## src/rtl/alu_ctrl_pkg.sv

```systemverilog
// Shared definitions for the ALU control sequencer: control codes,
// function-field encodings and the sequencer state type.
package alu_ctrl_pkg;

    // 4-bit ALU control codes
    localparam logic [3:0] AND     = 4'b0000;
    localparam logic [3:0] OR      = 4'b0001;
    localparam logic [3:0] ADD     = 4'b0010;
    localparam logic [3:0] MUL     = 4'b0011;
    localparam logic [3:0] DIV     = 4'b0100;
    localparam logic [3:0] SUB     = 4'b0110;
    localparam logic [3:0] SLT     = 4'b0111;
    localparam logic [3:0] MEM_W   = 4'b1000;
    localparam logic [3:0] MEM_H   = 4'b1001;
    localparam logic [3:0] SLL     = 4'b1010;
    localparam logic [3:0] SRL     = 4'b1011;
    localparam logic [3:0] NOR     = 4'b1100;
    localparam logic [3:0] ILLEGAL = 4'b1111;

    // Funct encodings used with ALU_op = 00 (memory access)
    localparam logic [5:0] FN_LB   = 6'h20;
    localparam logic [5:0] FN_LH   = 6'h21;
    localparam logic [5:0] FN_LW   = 6'h23;
    localparam logic [5:0] FN_SB   = 6'h28;
    localparam logic [5:0] FN_SH   = 6'h29;
    localparam logic [5:0] FN_SW   = 6'h2B;

    // Funct encodings used with ALU_op = 10 (register / immediate ops)
    localparam logic [5:0] FN_SLL  = 6'h00;
    localparam logic [5:0] FN_SRL  = 6'h02;
    localparam logic [5:0] FN_ADDI = 6'h08;
    localparam logic [5:0] FN_SLTI = 6'h0A;
    localparam logic [5:0] FN_ANDI = 6'h0C;
    localparam logic [5:0] FN_ORI  = 6'h0D;
    localparam logic [5:0] FN_DIV  = 6'h1A;
    localparam logic [5:0] FN_MUL  = 6'h1C;
    localparam logic [5:0] FN_ADD  = 6'h20;
    localparam logic [5:0] FN_SUB  = 6'h22;
    localparam logic [5:0] FN_AND  = 6'h24;
    localparam logic [5:0] FN_OR   = 6'h25;
    localparam logic [5:0] FN_NOR  = 6'h27;
    localparam logic [5:0] FN_SLT  = 6'h2A;

    typedef enum logic [1:0] {
        ST_IDLE = 2'd0,
        ST_MUL  = 2'd1,
        ST_DIV  = 2'd2,
        ST_FIN  = 2'd3
    } state_t;

endpackage

```

## src/rtl/alu_ctrl_seq_if.sv

```systemverilog
// Request/result bundle between the main control unit (master) and the
// ALU control sequencer (slave).
interface alu_ctrl_seq_if #(
    parameter int WIDTH = 32
);
    logic             valid_in;
    logic             ready_out;
    logic [1:0]       ALU_op;
    logic [5:0]       Funct;
    logic [WIDTH-1:0] A;
    logic [WIDTH-1:0] B;
    logic [3:0]       ALU_control;
    logic             ctrl_valid;
    logic             busy;
    logic             done;
    logic [WIDTH-1:0] hi;
    logic [WIDTH-1:0] lo;
    logic             div_by_zero;
    logic             illegal;

    modport master (
        output valid_in, ALU_op, Funct, A, B,
        input  ready_out, ALU_control, ctrl_valid, busy, done,
               hi, lo, div_by_zero, illegal
    );

    modport slave (
        input  valid_in, ALU_op, Funct, A, B,
        output ready_out, ALU_control, ctrl_valid, busy, done,
               hi, lo, div_by_zero, illegal
    );
endinterface

```

## src/rtl/alu_funct_decode.sv

```systemverilog
// Purely combinational ALU_op/Funct decoder. Every unlisted encoding maps to
// ILLEGAL so the control code is never X.
module alu_funct_decode
    import alu_ctrl_pkg::*;
#(
    parameter bit DIV_EN = 1'b1
) (
    input  logic [1:0] alu_op_i,
    input  logic [5:0] funct_i,
    output logic [3:0] code_o,
    output logic       is_multi_o
);

    // Map class/function to a control code and flag the iterative ops
    always_comb begin
        // NOTE: defaults first so every path assigns both outputs -- no latch.
        code_o     = ILLEGAL;
        is_multi_o = 1'b0;
        case (alu_op_i)
            2'b00: begin
                case (funct_i)
                    FN_LW, FN_SW: code_o = MEM_W;
                    FN_LB, FN_SB: code_o = ADD;
                    FN_LH, FN_SH: code_o = MEM_H;
                    default:      code_o = ILLEGAL;
                endcase
            end
            2'b01: code_o = SUB;
            2'b10: begin
                case (funct_i)
                    FN_AND, FN_ANDI: code_o = AND;
                    FN_OR,  FN_ORI:  code_o = OR;
                    FN_ADD, FN_ADDI: code_o = ADD;
                    FN_SUB:          code_o = SUB;
                    FN_SLT, FN_SLTI: code_o = SLT;
                    FN_NOR:          code_o = NOR;
                    FN_SLL:          code_o = SLL;
                    FN_SRL:          code_o = SRL;
                    FN_MUL: begin
                        code_o     = MUL;
                        is_multi_o = 1'b1;
                    end
                    FN_DIV: begin
                        if (DIV_EN) begin
                            code_o     = DIV;
                            is_multi_o = 1'b1;
                        end
                    end
                    default: code_o = ILLEGAL;
                endcase
            end
            default: code_o = ILLEGAL;
        endcase
    end

endmodule

```

## src/rtl/alu_ctrl_seq.sv

```systemverilog
// ALU control decoder with registered control code, plus an iterative
// unsigned shift-add multiplier and restoring divider that stall the pipeline
// while they run.
module alu_ctrl_seq
    import alu_ctrl_pkg::*;
#(
    parameter int WIDTH  = 32,
    parameter bit DIV_EN = 1'b1
) (
    input  logic         clk,
    input  logic         reset_n,
    alu_ctrl_seq_if.slave bus
);

    localparam int               CNT_W    = $clog2(WIDTH) + 1;
    localparam logic [CNT_W-1:0] CNT_LAST = CNT_W'(WIDTH - 1);

    state_t             state_q, state_d;
    logic [3:0]         dec_code;
    logic               dec_multi;
    logic               accept, zero_div;

    logic [3:0]         code_q;
    logic               ctrl_valid_q, illegal_q, dbz_q;
    logic [WIDTH-1:0]   hi_q, lo_q;
    // Working registers: work_hi is accumulator / remainder, work_lo holds
    // the multiplier or dividend and collects product-low or quotient bits.
    logic [WIDTH-1:0]   work_hi_q, work_lo_q, oper_q;
    logic [CNT_W-1:0]   cnt_q;

    logic [WIDTH:0]     mul_sum, div_shift, div_diff;
    logic [WIDTH-1:0]   step_hi, step_lo;

    alu_funct_decode #(.DIV_EN(DIV_EN)) u_decode (
        .alu_op_i   (bus.ALU_op),
        .funct_i    (bus.Funct),
        .code_o     (dec_code),
        .is_multi_o (dec_multi)
    );

    assign accept   = bus.valid_in && (state_q == ST_IDLE);
    assign zero_div = accept && (dec_code == DIV) && (bus.B == '0);

    // One iteration of multiply or divide, from the current working registers
    always_comb begin
        mul_sum   = {1'b0, work_hi_q} + (work_lo_q[0] ? {1'b0, oper_q} : '0);
        div_shift = {work_hi_q, work_lo_q[WIDTH-1]};
        div_diff  = div_shift - {1'b0, oper_q};
        if (state_q == ST_MUL) begin
            step_hi = mul_sum[WIDTH:1];
            step_lo = {mul_sum[0], work_lo_q[WIDTH-1:1]};
        end else if (!div_diff[WIDTH]) begin
            step_hi = div_diff[WIDTH-1:0];
            step_lo = {work_lo_q[WIDTH-2:0], 1'b1};
        end else begin
            step_hi = div_shift[WIDTH-1:0];
            step_lo = {work_lo_q[WIDTH-2:0], 1'b0};
        end
    end

    // Sequencer state register
    always_ff @(posedge clk or negedge reset_n) begin
        // NOTE: non-blocking so every flop samples pre-edge values.
        if (!reset_n) state_q <= ST_IDLE;
        else          state_q <= state_d;
    end

    // Next state and state-decoded handshake outputs
    always_comb begin
        state_d       = state_q;
        bus.ready_out = 1'b0;
        bus.busy      = 1'b0;
        bus.done      = 1'b0;
        case (state_q)
            ST_IDLE: begin
                bus.ready_out = 1'b1;
                if (zero_div)
                    state_d = ST_FIN;
                else if (accept && dec_multi)
                    state_d = (dec_code == MUL) ? ST_MUL : ST_DIV;
            end
            ST_MUL, ST_DIV: begin
                bus.busy = 1'b1;
                if (cnt_q == CNT_LAST) state_d = ST_FIN;
            end
            ST_FIN: begin
                bus.done = 1'b1;
                state_d  = ST_IDLE;
            end
            default: state_d = ST_IDLE;
        endcase
    end

    // Control-code register, operand capture, iteration and result latch
    always_ff @(posedge clk or negedge reset_n) begin
        // NOTE: working registers are reset as well, so an aborted operation
        // leaves nothing behind and hi/lo are never X.
        if (!reset_n) begin
            code_q       <= AND;
            ctrl_valid_q <= 1'b0;
            illegal_q    <= 1'b0;
            dbz_q        <= 1'b0;
            hi_q         <= '0;
            lo_q         <= '0;
            work_hi_q    <= '0;
            work_lo_q    <= '0;
            oper_q       <= '0;
            cnt_q        <= '0;
        end else begin
            ctrl_valid_q <= accept;
            illegal_q    <= accept && (dec_code == ILLEGAL);
            if (accept) begin
                code_q <= dec_code;
                dbz_q  <= zero_div;
                if (dec_multi) begin
                    work_hi_q <= '0;
                    work_lo_q <= bus.A;
                    oper_q    <= bus.B;
                    cnt_q     <= '0;
                end
                if (zero_div) begin
                    hi_q <= bus.A;
                    lo_q <= '1;
                end
            end
            if (state_q == ST_MUL || state_q == ST_DIV) begin
                work_hi_q <= step_hi;
                work_lo_q <= step_lo;
                cnt_q     <= cnt_q + CNT_W'(1);
                if (cnt_q == CNT_LAST) begin
                    hi_q <= step_hi;
                    lo_q <= step_lo;
                end
            end
        end
    end

    assign bus.ALU_control = code_q;
    assign bus.ctrl_valid  = ctrl_valid_q;
    assign bus.illegal     = illegal_q;
    assign bus.div_by_zero = dbz_q;
    assign bus.hi          = hi_q;
    assign bus.lo          = lo_q;

endmodule
```

## src/flat_wrapper.sv

```systemverilog
// flat-port wrapper written by rule: the top's interface ports become plain ports
module alu_ctrl_seq_flat import alu_ctrl_pkg::*;
#(
    parameter int WIDTH  = 32,
    parameter bit DIV_EN = 1'b1
)
  (clk, reset_n, bus_valid_in, bus_ALU_op, bus_Funct, bus_A, bus_B, bus_ready_out, bus_ALU_control, bus_ctrl_valid, bus_busy, bus_done, bus_hi, bus_lo, bus_div_by_zero, bus_illegal);
  alu_ctrl_seq_if #(.WIDTH(WIDTH)) bus_i ();
  input  logic clk;
  input  logic reset_n;
  input wire logic [$bits(bus_i.valid_in)-1:0] bus_valid_in;
  input wire logic [$bits(bus_i.ALU_op)-1:0] bus_ALU_op;
  input wire logic [$bits(bus_i.Funct)-1:0] bus_Funct;
  input wire logic [$bits(bus_i.A)-1:0] bus_A;
  input wire logic [$bits(bus_i.B)-1:0] bus_B;
  output wire logic [$bits(bus_i.ready_out)-1:0] bus_ready_out;
  output wire logic [$bits(bus_i.ALU_control)-1:0] bus_ALU_control;
  output wire logic [$bits(bus_i.ctrl_valid)-1:0] bus_ctrl_valid;
  output wire logic [$bits(bus_i.busy)-1:0] bus_busy;
  output wire logic [$bits(bus_i.done)-1:0] bus_done;
  output wire logic [$bits(bus_i.hi)-1:0] bus_hi;
  output wire logic [$bits(bus_i.lo)-1:0] bus_lo;
  output wire logic [$bits(bus_i.div_by_zero)-1:0] bus_div_by_zero;
  output wire logic [$bits(bus_i.illegal)-1:0] bus_illegal;
  assign bus_i.valid_in = bus_valid_in;
  assign bus_i.ALU_op = bus_ALU_op;
  assign bus_i.Funct = bus_Funct;
  assign bus_i.A = bus_A;
  assign bus_i.B = bus_B;
  assign bus_ready_out = bus_i.ready_out;
  assign bus_ALU_control = bus_i.ALU_control;
  assign bus_ctrl_valid = bus_i.ctrl_valid;
  assign bus_busy = bus_i.busy;
  assign bus_done = bus_i.done;
  assign bus_hi = bus_i.hi;
  assign bus_lo = bus_i.lo;
  assign bus_div_by_zero = bus_i.div_by_zero;
  assign bus_illegal = bus_i.illegal;
  alu_ctrl_seq #(.WIDTH(WIDTH), .DIV_EN(DIV_EN)) u_core (.clk(clk), .reset_n(reset_n), .bus(bus_i));
endmodule
```

## config.mk

```make
export PLATFORM = ihp-sg13g2
export DESIGN_NAME = alu_ctrl_seq_flat
export DESIGN_NICKNAME = d
export VERILOG_FILES = /design/src/rtl/alu_ctrl_pkg.sv /design/src/rtl/alu_ctrl_seq_if.sv /design/src/rtl/alu_funct_decode.sv /design/src/rtl/alu_ctrl_seq.sv /design/src/flat_wrapper.sv
export SDC_FILE = /design/constraint.sdc
export NUM_CORES = 1
export LEC_CHECK = 0
export ABC_CLOCK_PERIOD_IN_PS = 5930
export BUFFER_PORTS_ARGS = -buffer_cell sg13g2_buf_2
export CAP_MARGIN = 5
export CORE_AREA = 18 18 274 226
export CTS_CLUSTER_SIZE = 7
export DETAILED_ROUTE_END_ITERATION = 12
export DIE_AREA = 0 0 292 244
export PLACE_DENSITY = 0.69
export SLEW_MARGIN = 40
export SYNTH_ARGS = -nofsm -noshare
export SYNTH_HDL_FRONTEND = slang
export SYNTH_SLANG_ARGS = --single-unit
```

## constraint.sdc

```tcl
create_clock -name clk -period 5.93 [get_ports clk]
set_input_delay 1.186 -clock clk [delete_from_list [all_inputs] [get_ports clk]]
set_output_delay 1.186 -clock clk [all_outputs]
set_load 0.05 [all_outputs]
```

# After elaboration in Yosys (flattened, before gate mapping)
# Cells that the tools add are included.
# word_totals
output_inout_bits,74
ff_bits,175
in_bits,75
wordCells,102
# op_classes
reduce_logical,24
eq_ne,29
muxes,35
addsub,3
# op_table
cell,count
32-bit two-way mux,18
6-bit == test (second input constant),11
4-bit one-hot mux with 10 select lines,1
32-bit by 33-bit adder with 33-bit output,1
33-bit by 32-bit subtractor with 33-bit output,1
32-bit zero test,1
6-bit by 4-bit == test with 1-bit output (second input constant),4
4-bit one-hot mux with 3 select lines,2
6-bit by 5-bit == test with 1-bit output (second input constant),3
6-bit two-way mux,3
2-bit OR reduction,9
2-bit two-way mux,4
6-bit by 1-bit adder with 6-bit output (second input constant),1
2-bit == test (second input constant),3
6-bit by 2-bit == test with 1-bit output (second input constant),1
6-bit zero test,1
1-bit two-way mux,6
2-bit one-hot mux with 3 select lines,1
2-bit AND reduction,3
1-bit logical AND,5
2-bit by 1-bit == test with 1-bit output (second input constant),2
4-bit by 2-bit == test with 1-bit output (second input constant),1
4-bit by 3-bit == test with 1-bit output (second input constant),1
4-bit == test (second input constant),1
5 further kinds,7

# Logic depth before layout (Yosys ltp)
# depth
ltp_word,11
depth_mapped,20
ltp_nobuf,13

# Modules after synthesis
# A second synthesis with hierarchy kept.
# unflattened
hier_cells,1915
area_unflattened_um2,25924.5
# by_module_without_submodules
mod,instances,seq_area_each_um2,area_per_inst_um2,cells_each
alu_ctrl_seq,1,8573.0,25151.7,1843
alu_funct_decode,1,0.0,772.8,72

# Least setup slack after synthesis
# No wires, ideal clock.
# synth_path
path_type,input to register
startpoint,input bus_Funct[3]
endpoint,"register u_core.hi_q[15], in the netlist u_core.bus.hi[15]"
path_buffers,5
required_time_ns,5.805
cell_stages,17
arrival_time_ns,3.076
path_slack_ns,2.729
setup_time_ns,0.125
path_cell_list,buf_1 nor2b_1 buf_1 a21o_1 mux2_1 o21ai_1 and2_1 buf_1 o21ai_1 a21o_1 nand2_1 nor3_1 buf_1 buf_1 mux2_1 a22oi_1 o21ai_1
# synth_between
elab_chain_cells,11
word_cells_on_any_way,36
classes_between,eq/ne (19); mux (7); reduce/logical (10)
# synth_rtl
item,line,text
from (decl),flat_wrapper.sv:13,input wire logic [$bits(bus_i.Funct)-1:0] bus_Funct;
6-bit == test (tied with other cells),alu_funct_decode.sv:30,case (funct_i)
2-bit OR reduction (on tied branches),"alu_funct_decode.sv:30, alu_funct_decode.sv:21",
4-bit one-hot mux with 10 select lines or 4-bit one-hot mux with 3 select lines (tied branches),"alu_funct_decode.sv:30, alu_funct_decode.sv:21",
4-bit one-hot mux with 3 select lines (*),alu_funct_decode.sv:19,case (alu_op_i)
4-bit by 3-bit == test with 1-bit output (*),alu_ctrl_seq.sv:42,assign zero_div = accept && (dec_code == DIV) && (bus.B == '0);
1-bit logical AND (*) (2 in series),alu_ctrl_seq.sv:42,
32-bit two-way mux (*),alu_ctrl_seq.sv:121,if (zero_div) begin
32-bit two-way mux (*),alu_ctrl_seq.sv:112,if (accept) begin
32-bit two-way mux,alu_ctrl_seq.sv:130,if (cnt_q == CNT_LAST) begin
32-bit two-way mux (*),alu_ctrl_seq.sv:126,if (state_q == ST_MUL || state_q == ST_DIV) begin
to (signal assigned),alu_ctrl_seq.sv:122,hi_q <= bus.A;
to (signal assigned),alu_ctrl_seq.sv:131,hi_q <= step_hi;
to (decl),alu_ctrl_seq.sv:25,"logic [WIDTH-1:0] hi_q, lo_q;"
# Every way passes the cells marked *; elsewhere a longest branch is shown, timed or not.
# A chain may end at the register's enable or synchronous reset.

# Final worst setup path
# layout_path
startpoint,register u_core.oper_q[0]
endpoint,register u_core.work_hi_q[6]
# layout_between
elab_chain_cells,4
word_cells_on_any_way,6
classes_between,add/sub (2); mux (4)
# layout_rtl
item,line,text
from (decl),alu_ctrl_seq.sv:28,"logic [WIDTH-1:0] work_hi_q, work_lo_q, oper_q;"
from (signal assigned),alu_ctrl_seq.sv:118,oper_q <= bus.B;
33-bit by 32-bit subtractor with 33-bit output or 32-bit two-way mux (tied branches),"alu_ctrl_seq.sv:48, alu_ctrl_seq.sv:46",
32-bit two-way mux or 32-bit by 33-bit adder with 33-bit output (tied branches),"alu_ctrl_seq.sv:52, alu_ctrl_seq.sv:46",
32-bit two-way mux (*),alu_ctrl_seq.sv:49,if (state_q == ST_MUL) begin
32-bit two-way mux (*),alu_ctrl_seq.sv:126,
to (signal assigned),alu_ctrl_seq.sv:127,work_hi_q <= step_hi;
to (decl),alu_ctrl_seq.sv:28,
# Marked as above.

==> results_dict.tcl <==
set metrics [dict create \
    maxCapViolations 0 \
    power.leakage_uw 1.62 \
    cts.path.max_buffers 3 \
    synth-main-ff-cell "dfrbpq_1" \
    fin_crit_ns 3.78 \
    core_area_um2 52100 \
    slew_viol_final 0 \
    nFillCells 3025 \
    ys_ff_latch 175 \
    cts_sinks 175 \
    first_iter_violations 1318 \
    htree_levels 5 \
    io_buffers 148 \
    insertion_delay_ns 0.38 \
    worst_slew_pin_slew_ns 0.799 \
    synth.top_cells.by_area "dfrbpq_1, o21ai_1, a21oi_1" \
    hold_path_class "register to register" \
    die_w_um 292 \
    finalSetupViolations 0 \
    antenna_left 0 \
    syn_inst 1944 \
    antenna_cells 0 \
    areaGrowthSynthToFinish_pct 10.3 \
    ios 149 \
    synth.most_common_cell "o21ai_1" \
    start_util_pct 49.7 \
    dpl_cell_area_um2 27000 \
    status "finished with violations" \
    nWellTaps 0 \
    clock.fmax_mhz 264 \
    violations "fanout limit" \
    seq_area_frac_synth_pct 33.1 \
    yosysTopAreaCell "dfrbpq_1" \
    final-hold-violation-count 0 \
    via_per_inst 6.98 \
    grt_max_degree 17 \
    crit_required_ns 6.16 \
    drc 0 \
    syn_nets 2019 \
    post_cts_resize_count 0 \
    grt_use_total_pct 12.1 \
    avgSynthCellArea_um2 13.3 \
    dpl.hpwl_mm 53.3 \
    path_max_fanout 8 \
    num_rows 54 \
    wirelength_mm 66.2 \
    max-vdd-ir-drop_mv 13.5 \
    crit_arrival_ns 4.02 \
    synth_warnings 1 \
    drive_gt1_share_pct 9.67 \
    critPathCaptureType "register" \
    drv_fanout 1 \
    crit_type "register to register" \
    grt_pass1_vias 14500 \
    antenna_found_initial 0 \
    synth_cell_types 36 \
    finClkSkew_ns 0.0116 \
    relSlewSlack_pct 68.1 \
    fp.dieArea_um2 71200 \
    syn_area_um2 25900 \
    finalInstanceArea_um2 28600 \
    grt_first_pass_wirelength_mm 102 \
    wire_per_inst_um 30.9 \
    detail_route.first_pass.iterations 5 \
    cts-root-buf "buf_8" \
    cts_buffers 49 \
    routabilityCongestion 0.553 \
    clk_pin_slew_worst_paths_ns 0.03 \
    fin_setup_tns_ns 0 \
    nets 2203 \
    p_per_area_nw_per_um2 214 \
    synth.top_cell.area_share_pct 33.1 \
    num_vias 14900 \
    postCtsSetupBuffers 0 \
    cts_tree "done" \
    fin_crit_sh_pct 63.8 \
    overflow 0 \
    hold_buffers 0 \
    synth_common_cells "o21ai_1, buf_1, dfrbpq_1" \
    rsz0062_at_grt "false" \
    critPathLaunchType "register" \
    die_y_um 244 \
]
==> final timing paths <==
path / from / end / slack, ns / cells after the start
worst max register to register: u_core.oper_q[0] / u_core.work_hi_q[6] / 2.15 / 17
worst min register to register: u_core.bus.ALU_control[3] / u_core.bus.ALU_control[3] / 0.29 / 2
max in group asynchronous: reset_n / u_core.oper_q[8] / 3.80 / 5
worst max-delay path: u_core.oper_q[0] / u_core.work_hi_q[6] / 2.15 / 17
min in group asynchronous: reset_n / u_core.work_lo_q[25] / 1.07 / 1
worst min-delay path: u_core.bus.ALU_control[3] / u_core.bus.ALU_control[3] / 0.29 / 2
==> state kept, by name (all words and copies together), names as in the netlist, 2 cells and up <==
name and count:
u_core.bus.hi 32, u_core.bus.lo 32, u_core.oper_q 32, u_core.work_hi_q 32, u_core.work_lo_q 32, u_core.cnt_q 6
u_core.bus.ALU_control 4, u_core.state_q 2
==> layout by cell type (no fill, tap or decap), types with 48 or more instances in the layout <==
cell	count
and2_1	51
a21oi_1	167
nor2_1	169
o21ai_1	241
mux2_1	81
nor3_1	53
dfrbpq_1	175
nor2b_1	48
buf_2	150
inv_1	75
buf_1	226
a221oi_1	58
a22oi_1	50
xnor2_1	79
nand2_1	155
nand3_1	59
==> per-layer routing <==
metal   track usage [%]  part of all wire, %  up-vias  wire length, um
Metal1                -                    -     7255                -
Metal2             29.9                   49     7048            32300
Metal3             19.4                   45      634            29800
Metal4            0.325                  6.1       11             4020
Metal5                0                 0.13        -               86
==> cell families (layout without fill, tap and decap cells) <==
kind of cell,Yosys count,count (layout),synth area share (%)
buf+inv,305,502,8.77
flops,175,175,33.1
xor+xnor,122,122,6.83
simple gates,700,700,23.4
mux,85,85,6.26
compound gates,557,557,21.6
==> layout make-up <==
class / instances / area (um2) / area share (%)
clock buffers: 49 / 1500 / 5.27
flip-flops and latches: 175 / 8570 / 30.0
repair buffers: 376 / 3000 / 10.5
inverters: 62 / 341 / 1.19
multi-input cells: 1464 / 15100 / 52.7
clock inverters: 15 / 81.6 / 0.286
==> power by group <==
group	total [uW]	internal (uW)	switching [uW]
Sequential	2150	1930	223
Combinational	2720	999	1720
Clock	1230	809	419
Total	6110	3740	2370
==> per-stage QoR <==
step	total power (uW)	hold slack (ns)	util (%)	setup slack, ns	instances
after floorplan	4150	0.266	-	2.73	1944
after global routing	6440	0.311	54.8	1.84	2141
after detailed placement	4810	0.281	51.8	2.00	2077
final	6110	0.288	54.8	2.15	2141
after global placement	4750	0.280	51.8	2.07	2077
after CTS	6050	0.290	54.8	2.18	2141
==> critical path, cell delays in order (launching register included) <==
cell and delay [ns]:
dfrbpq_1 0.26, nor2b_2 0.19, a221oi_1 0.14, o21ai_1 0.21
nand2_2 0.12, a21o_2 0.18, nor4_2 0.27, nor3_2 0.13
a221oi_1 0.33, buf_1 0.23, nor4_1 0.10, nor4_2 0.36
buf_1 0.24, buf_1 0.19, buf_1 0.20, nand4_1 0.15
xnor2_1 0.16, a221oi_1 0.17
(Power assumes the default switching activity.)
